**config.mk**
```make
export PLATFORM = ihp-sg13g2
export DESIGN_NAME = tx_dsc_fetch_manager
export DESIGN_NICKNAME = d
export VERILOG_FILES = /design/src/rtl/tx_dsc_fetch_manager.sv
export SDC_FILE = /design/constraint.sdc
export NUM_CORES = 2
export LEC_CHECK = 0
export BUFFER_PORTS_ARGS = -buffer_cell sg13g2_buf_2
export CORE_MARGIN = 20
export CORE_UTILIZATION = 37
export DETAILED_ROUTE_END_ITERATION = 10
export GPL_TIMING_DRIVEN = 0
export PLACE_DENSITY = 0.55
export SYNTH_ARGS = -nofsm -noshare
export SYNTH_HDL_FRONTEND = slang
export SYNTH_SLANG_ARGS = --single-unit
```
**constraint.sdc**
```tcl
create_clock -name clk -period 44.2 [get_ports clk]
set_input_delay 13.26 -clock clk [delete_from_list [all_inputs] [get_ports clk]]
set_output_delay 13.26 -clock clk [all_outputs]
set_load 0.02 [all_outputs]
```
**src/rtl/tx_dsc_fetch_manager.sv**
```systemverilog
// TX descriptor fetch manager.
// Keeps per-queue head/tail pointers for the TX descriptor rings. Software
// moves the tails. This block round-robins over the enabled, non-empty
// queues and issues one DMA read request per contiguous descriptor burst.
// It advances each head when the DMA engine accepts the request.
module tx_dsc_fetch_manager #(
  parameter int NB_QUEUES = 16,
  parameter int MAX_BURST = 8,
  parameter int RB_AWIDTH = 10
) (
  input  logic                           clk,
  input  logic                           rst,
  input  logic                           cfg_valid,
  input  logic [$clog2(NB_QUEUES)-1:0]   cfg_queue_id,
  input  logic                           cfg_enable,
  input  logic [63:0]                    cfg_base_addr,
  input  logic                           in_tail_valid,
  input  logic [$clog2(NB_QUEUES)-1:0]   in_tail_queue_id,
  input  logic [RB_AWIDTH:0]             in_tail,
  output logic                           in_tail_ready,
  output logic                           out_req_valid,
  input  logic                           out_req_ready,
  output logic [$clog2(NB_QUEUES)-1:0]   out_req_queue_id,
  output logic [63:0]                    out_req_addr,
  output logic [$clog2(MAX_BURST):0]     out_req_nb_dsc,
  output logic [RB_AWIDTH:0]             out_req_new_head,
  input  logic [RB_AWIDTH:0]             rb_size,
  output logic [31:0]                    req_cnt,
  output logic [31:0]                    bad_tail_cnt
);

  localparam int QW  = $clog2(NB_QUEUES);
  localparam int PW  = RB_AWIDTH + 1;
  localparam int NBW = $clog2(MAX_BURST) + 1;

  localparam logic [PW-1:0]  MB_PW  = PW'(MAX_BURST);
  localparam logic [NBW-1:0] MB_NB  = NBW'(MAX_BURST);
  localparam logic [PW-1:0]  ONE_PW = {{(PW-1){1'b0}}, 1'b1};
  localparam logic [QW-1:0]  ONE_QW = {{(QW-1){1'b0}}, 1'b1};

  typedef enum logic [0:0] {
    SCAN  = 1'b0,
    ISSUE = 1'b1
  } state_t;

  // Per-queue state
  logic          enable_r [NB_QUEUES];
  logic [63:0]   base_r   [NB_QUEUES];
  logic [PW-1:0] head_r   [NB_QUEUES];
  logic [PW-1:0] tail_r   [NB_QUEUES];

  // Scheduler / request state
  state_t         state_r;
  logic [QW-1:0]  rr_r;
  logic [QW-1:0]  lat_q_r;
  logic           valid_r;
  logic [63:0]    addr_r;
  logic [NBW-1:0] nb_r;
  logic [PW-1:0]  new_head_r;
  logic           discard_r;
  logic [31:0]    req_cnt_r;
  logic [31:0]    bad_tail_cnt_r;
  logic           tail_ready_r;

  // Evaluation of the queue under the round-robin pointer
  logic [PW-1:0]  mask_s;
  logic [PW-1:0]  cur_head_s;
  logic [PW-1:0]  cur_tail_s;
  logic [PW-1:0]  pending_s;
  logic [PW-1:0]  contig_s;
  logic [NBW-1:0] pend_nb_s;
  logic [NBW-1:0] contig_nb_s;
  logic [NBW-1:0] nb_s;
  logic [PW-1:0]  new_head_s;
  logic [63:0]    addr_s;
  logic           eligible_s;
  logic           hs_s;
  logic           tail_bad_s;
  logic           cfg_hits_rr_s;
  logic           cfg_hits_lat_s;

  assign mask_s      = rb_size - ONE_PW;
  assign cur_head_s  = head_r[rr_r];
  assign cur_tail_s  = tail_r[rr_r];
  assign pending_s   = (cur_tail_s - cur_head_s) & mask_s;
  assign contig_s    = rb_size - cur_head_s;
  // Clamp each bound to MAX_BURST first so the minimum fits the count width
  assign pend_nb_s   = (pending_s >= MB_PW) ? MB_NB : pending_s[NBW-1:0];
  assign contig_nb_s = (contig_s >= MB_PW) ? MB_NB : contig_s[NBW-1:0];
  assign nb_s        = (contig_nb_s < pend_nb_s) ? contig_nb_s : pend_nb_s;
  assign new_head_s  = (cur_head_s + {{(PW-NBW){1'b0}}, nb_s}) & mask_s;
  assign addr_s      = base_r[rr_r] + {{(64-PW-6){1'b0}}, cur_head_s, 6'b000000};
  assign eligible_s  = enable_r[rr_r] && (pending_s != {PW{1'b0}});

  assign hs_s           = valid_r && out_req_ready;
  assign tail_bad_s     = (in_tail >= rb_size);
  assign cfg_hits_rr_s  = cfg_valid && (cfg_queue_id == rr_r);
  assign cfg_hits_lat_s = cfg_valid && (cfg_queue_id == lat_q_r);

  // Per-queue config, tail capture and head advance; a cfg write overrides both
  always_ff @(posedge clk or posedge rst) begin
    if (rst) begin
      for (int i = 0; i < NB_QUEUES; i++) begin
        enable_r[i] <= 1'b0;
        base_r[i]   <= 64'd0;
        head_r[i]   <= {PW{1'b0}};
        tail_r[i]   <= {PW{1'b0}};
      end
    end else begin
      if (hs_s && !discard_r) begin
        head_r[lat_q_r] <= new_head_r;
      end
      if (in_tail_valid && !tail_bad_s) begin
        tail_r[in_tail_queue_id] <= in_tail;
      end
      if (cfg_valid) begin
        enable_r[cfg_queue_id] <= cfg_enable;
        base_r[cfg_queue_id]   <= cfg_base_addr;
        head_r[cfg_queue_id]   <= {PW{1'b0}};
        tail_r[cfg_queue_id]   <= {PW{1'b0}};
      end
    end
  end

  // Round-robin scan / issue FSM with registered request fields
  always_ff @(posedge clk or posedge rst) begin
    if (rst) begin
      state_r    <= SCAN;
      rr_r       <= {QW{1'b0}};
      lat_q_r    <= {QW{1'b0}};
      valid_r    <= 1'b0;
      addr_r     <= 64'd0;
      nb_r       <= {NBW{1'b0}};
      new_head_r <= {PW{1'b0}};
      discard_r  <= 1'b0;
    end else begin
      case (state_r)
        SCAN: begin
          if (eligible_s) begin
            lat_q_r    <= rr_r;
            addr_r     <= addr_s;
            nb_r       <= nb_s;
            new_head_r <= new_head_s;
            valid_r    <= 1'b1;
            // A cfg write landing now already invalidates this snapshot
            discard_r  <= cfg_hits_rr_s;
            state_r    <= ISSUE;
          end else begin
            rr_r <= rr_r + ONE_QW;
          end
        end
        ISSUE: begin
          if (cfg_hits_lat_s) begin
            discard_r <= 1'b1;
          end
          if (hs_s) begin
            valid_r <= 1'b0;
            rr_r    <= lat_q_r + ONE_QW;
            state_r <= SCAN;
          end
        end
        default: begin
          valid_r <= 1'b0;
          state_r <= SCAN;
        end
      endcase
    end
  end

  // Statistics counters (free-running, wrap at 2^32) and tail-ready flag
  always_ff @(posedge clk or posedge rst) begin
    if (rst) begin
      req_cnt_r      <= 32'd0;
      bad_tail_cnt_r <= 32'd0;
      tail_ready_r   <= 1'b0;
    end else begin
      tail_ready_r <= 1'b1;
      if (hs_s) begin
        req_cnt_r <= req_cnt_r + 32'd1;
      end
      if (in_tail_valid && tail_bad_s) begin
        bad_tail_cnt_r <= bad_tail_cnt_r + 32'd1;
      end
    end
  end

  assign in_tail_ready    = tail_ready_r;
  assign out_req_valid    = valid_r;
  assign out_req_queue_id = lat_q_r;
  assign out_req_addr     = addr_r;
  assign out_req_nb_dsc   = nb_r;
  assign out_req_new_head = new_head_r;
  assign req_cnt          = req_cnt_r;
  assign bad_tail_cnt     = bad_tail_cnt_r;

endmodule

```
* After elaboration in Yosys (flattened, before gate mapping)
Index checks and enable logic that the tools add are counted.
** Storage, ports and cells
- Bits in registers :: 1547
- Input port bits :: 100
- Output and inout bits :: 149
** Cells by class
- $add $sub $neg :: 9
- Order comparisons :: 11
- Eq/ne operators :: 6
- Mux-type cells :: 45
- Bitwise logic cells :: 10
- Reduce and logical (&&, ||, !) cells :: 17
** Operator list (count)
- $bwmux 1024 :: 1
- $mux 176 :: 4
- $and 176x176->176 :: 2
- $bwmux 176 :: 2
- $bmux 64 s4 :: 1
- $demux 64 s4 :: 1
- $mux 64 :: 3
- $not 176->176 :: 1
- $demux 11 s4 :: 3
- $bmux 11 s4 :: 2
- $mux 11 :: 7
- $add 32x1->32 const B :: 2
- $add 64x17->64 :: 1
- $and 11x11->11 :: 2
- $ge 11x4->1 const B :: 2
- $sub 11x11->11 :: 2
- $ge 5x5->1 const B :: 4
- $mux 4 :: 5
- $not 4->5 :: 4
- $bwmux 16 :: 1
- $lt 5x1->1 const B :: 3
- $add 11x4->11 :: 1
- $ge 11x11->1 :: 1
- $reduce_bool 11->1 :: 1
- 15 further kinds :: 42

* Depth between registers and ports, before layout
- Word-level depth :: 12
- Gate-level depth with buffers :: 25
- Depth with buffers taken out :: 15

* Worst setup path before layout
Ideal clock, no wire load.
- Kind :: input -> register
- Start point :: input port out_req_ready
- End point :: register req_cnt_r[31] (netlist: req_cnt[31])
- Setup time :: 0.124 ns
- Arrival :: 16.114 ns
- Data required time :: 44.076 ns
- Path slack :: 27.961 ns
- Stages on the path :: 23
- Path buffers :: 8
- Path through :: buf_16 -> and4_1 -> buf_8 -> nand4_1 -> nor2_2 -> and4_2 -> buf_4 -> nand3_1 -> nor2_2 -> and4_2 -> buf_4 -> nand3_1 -> nor2_2 -> and4_2 -> buf_8 -> and4_2 -> buf_4 -> and3_2 -> buf_8 -> and4_2 -> buf_4 -> nand3_1 -> xnor2_1
** Between the ends
- Longest elaborated chain between the ends :: 1
** RTL lines
- from (decl) :: line 22 : input logic out_req_ready,
- $logic_and 1x1->1 :: line 95 : assign hs_s = valid_r && out_req_ready;
- to (signal assigned) :: line 179 : req_cnt_r <= req_cnt_r + 32'd1;
- to (decl) :: line 61 : logic [31:0] req_cnt_r;
Every way passes these cells.
A chain may end at the register's enable or synchronous reset.

* Worst setup path in the final report
- Start point :: input port rb_size[0]
- End point :: register addr_r[63] (netlist: out_req_addr[63])
** Between the ends
- Longest elaborated chain between the ends :: 5
** RTL lines
- from (decl) :: line 27 : input logic [RB_AWIDTH:0] rb_size,
- $sub 11x1->11 :: line 82 : assign mask_s = rb_size - ONE_PW;
- $and 11x11->11 :: line 85 : assign pending_s = (cur_tail_s - cur_head_s) & mask_s;
- $reduce_bool 11->1 :: line 93 : assign eligible_s = enable_r[rr_r] && (pending_s != {PW{1'b0}});
- $logic_and 1x1->1 :: line 93
- $reduce_and 2->1 (no source line)
- to (signal assigned) :: line 141 : addr_r <= addr_s;
- to (decl) :: line 57 : logic [63:0] addr_r;
Every way passes these cells.

==> reports/results.ini <==
[worst_setup_path]
cp_cell_sequence=buf_2 > buf_1 > nor3_1 > nand4_1 > buf_1 > nand3b_1 > xor2_1 > nor4_1 > a221oi_1 > o21ai_1 > nor4_1 > nand4_1 > nor4_2 > a21oi_1 > buf_1 > buf_2 > buf_1 > buf_2 > buf_1 > a21oi_1
critPathMaxFanout=17
timing.rr.start=rr_r[2]$_DFFE_PP0P_
reg2reg_slack_ps=32730
cp_common_cell=buf_1
cp-startpoint=rb_size[0]
max_stage_delay_ps=530
slowest_stage=buf_1
cp-end-kind=flip-flop
critPathLaunchType=input pin
crit_required_ps=44500
path_class=input pin to flip-flop
worst_r2r_path_depth=37
cp_data_arrival_time_ps=17600
crit-reg2reg-capture=out_req_addr[4]$_DFFE_PP0P_
cp-endpoint=out_req_addr[63]$_DFFE_PP0P_

[timing]
drv_fanout=2
fmax_mhz=57.8
maxSlewHeadroom=0.668
fin_skew_ps=16.0
final-max-slew-violation-count=0
fin_crit_ps=17300
rsz0062_at_grt=no
final.period_utilization=0.391
hold_violations=0
finalSetupTns_ps=0
setup_violations=0
worst_slack_ps=26900
tightest_slew_ps=832

[logic_synthesis]
synth_seq_cells=1547
syn-mean-instance-area_sq_um=23.5
synth.cell_area_sq_mm=0.138
yosysUniqueCellTypes=41
ys.warnings.count=1
syn_nets=5961
yosysSeqAreaShare=0.550
syn_inst=5861

[min_path]
hold_class=flip-flop to flip-flop

[detailed_routing]
drtIter0Drc=3238
firstDrtPassIters=6
drc=0
via_per_inst=7.47
routed-via-count=52270
drt-wirelength-per-cell_um=55.0
ant_nets=0
wirelength_um=385000

[power_and_ir_drop]
ir_drop_mv=0.858
p_leak_nw=14500
total_power_mw=5.19
power_density_mw_per_mm2=33.4

[clock_network]
clock_latency_ps=450
ctsLongestPathBuffers=4
post-cts-setup-buffers=0
postCtsHoldBufs=0
cts.htree.levels=5
cts_resized=0
numCtsBuffers=243
cts_tree=done
numClockSinks=1547
root_buffer=buf_16
clk_pin_slew_ps=20

[layout]
drive_gt1_frac=0.0870
nNetsFinal=7077
finalNonFillerCells=6999
mostFrequentLayoutCells=1547 x dfrbpq_1, 1231 x buf_1, 1156 x mux2_1
area_delta_synth_final_pct=13.0
mostFrequentLayoutCell=dfrbpq_1
fin_area_sq_mm=0.156

[global_routing]
antenna_found_initial=20
grtUsagemetal4=0.00742
grt_pass1_wl_um=526000
overflow=0
grt_max_degree=17
metal3_usage=0.200
grt_busiest_layer=Metal2
grt_usage=0.114
gr-usage-metal2=0.252
grt_pass1_vias=54650

[floorplan]
tap-cell-count=0
die_w_um=650
core_sq_mm=0.369
die_h_um=650
start_util=0.374
io_pins=249
fp-row-count=160
die_area_sq_mm=0.423

[run]
max_cap_viol_count=0

[status]
violations=fanout limit
outcome=finished with violations

[placed_design]
dp_slack_ps=26510
post_dp_cell_area_sq_mm=0.144
place.gp.congestion=0.501
dp.cells=6732
place_hpwl_um=299000
io_buffers=154

[cells by family (layout without fill, tap and decap cells)]
| kind of cell | count (synthesis) | after routing | synth area share |
|---|---|---|---|
| buffers and inverters | 755 | 1873 | 0.0504 |
| and+or+nand+nor | 1214 | 1214 | 0.0725 |
| DFF | 1547 | 1547 | 0.550 |
| AOI/OAI and AO/OA | 596 | 596 | 0.0410 |
| muxes | 1570 | 1570 | 0.267 |
| xor gates and xnor gates | 178 | 178 | 0.0188 |
| other | 1 | 21 | 0.0000527 |
[synth_stat cells, drive strengths merged]
master | instances | area share
a21o | 20 | 0.0018
a21oi | 392 | 0.026
a221oi | 19 | 0.0020
a22oi | 33 | 0.0026
and2 | 60 | 0.0040
and3 | 19 | 0.0018
and4 | 14 | 0.0015
buf | 690 | 0.048
dfrbpq | 1547 | 0.55
inv | 65 | 0.0026
mux2 | 1156 | 0.15
mux4 | 414 | 0.11
nand2 | 570 | 0.030
nand2b | 70 | 0.0046
nand3 | 46 | 0.0030
nand3b | 8 | 0.00074
nand4 | 18 | 0.0014
nor2 | 227 | 0.012
nor2b | 84 | 0.0055
nor3 | 47 | 0.0031
nor4 | 22 | 0.0020
o21ai | 132 | 0.0087
or2 | 15 | 0.00099
or3 | 6 | 0.00055
or4 | 8 | 0.00084
tiehi | 1 | 0.000053
xnor2 | 127 | 0.013
xor2 | 51 | 0.0054
[how the worst min path moves through the flow]
| stage | from | endpoint | cells past startpoint |
|---|---|---|---|
| 6_report | req_cnt[31]$_DFFE_PP0P_ | req_cnt[31]$_DFFE_PP0P_ | 1 |
| 3_5_place_dp | req_cnt[31]$_DFFE_PP0P_ | req_cnt[31]$_DFFE_PP0P_ | 1 |
| 3_3_place_gp | req_cnt[31]$_DFFE_PP0P_ | req_cnt[31]$_DFFE_PP0P_ | 1 |
| 2_1_floorplan | head_r[105]$_DFF_PP0_ | head_r[105]$_DFF_PP0_ | 2 |
| 4_1_cts | req_cnt[31]$_DFFE_PP0P_ | req_cnt[31]$_DFFE_PP0P_ | 1 |
| 5_1_grt | req_cnt[31]$_DFFE_PP0P_ | req_cnt[31]$_DFFE_PP0P_ | 1 |
[metrics by stage]
| step | hold slack (ps) | util |
|---|---|---|
| after floorplan | 277 | - |
| after global placement | 273 | 0.377 |
| after CTS | 285 | 0.422 |
| final | 280 | 0.422 |
| after global routing | 298 | 0.422 |
| after detailed placement | 276 | 0.391 |
[power breakdown]
part / internal (mW) / switching (mW)
logic: 0.766 / 0.769
registers: 2.29 / 0.106
clock network: 0.807 / 0.441
[flip-flops by register name (all words and copies together), names as in the netlist]
| register | cells |
|---|---|
| rr_r | 4 |
| state_r | 1 |
| discard_r | 1 |
| req_cnt | 32 |
| base_r | 1024 |
| bad_tail_cnt | 32 |
| head_r | 176 |
| in_tail_ready | 1 |
| out_req_nb_dsc | 4 |
| out_req_addr | 64 |
| out_req_valid | 1 |
| out_req_queue_id | 4 |
| enable_r | 16 |
| out_req_new_head | 11 |
| tail_r | 176 |
[critical path: cells and delay by family]
kind / cells / cell delay (ps)
simple gates: 7 / 1610
buf+inv: 8 / 1990
compound gates: 4 / 560
xor+xnor: 1 / 150
[per-layer routing]
layer	wire (um)	vias up
Metal1	-	24706
Metal2	182000	26021
Metal3	185000	1484
Metal4	16200	59
Metal5	1260	-
[final cells by class]
cell class / instances / area, sq um
clock buffers: 245 / 11100
flip-flops and latches: 1547 / 75800
diodes: 20 / 109
fillers: 20881 / 213000
inverters: 65 / 356
tie cells: 1 / 7.26
plain buffers: 690 / 6590
clock inverters: 2 / 16.3
multi-input cells: 3558 / 55000
repair buffers: 871 / 6600
Note: power is estimated with default switching activity, not from simulation.
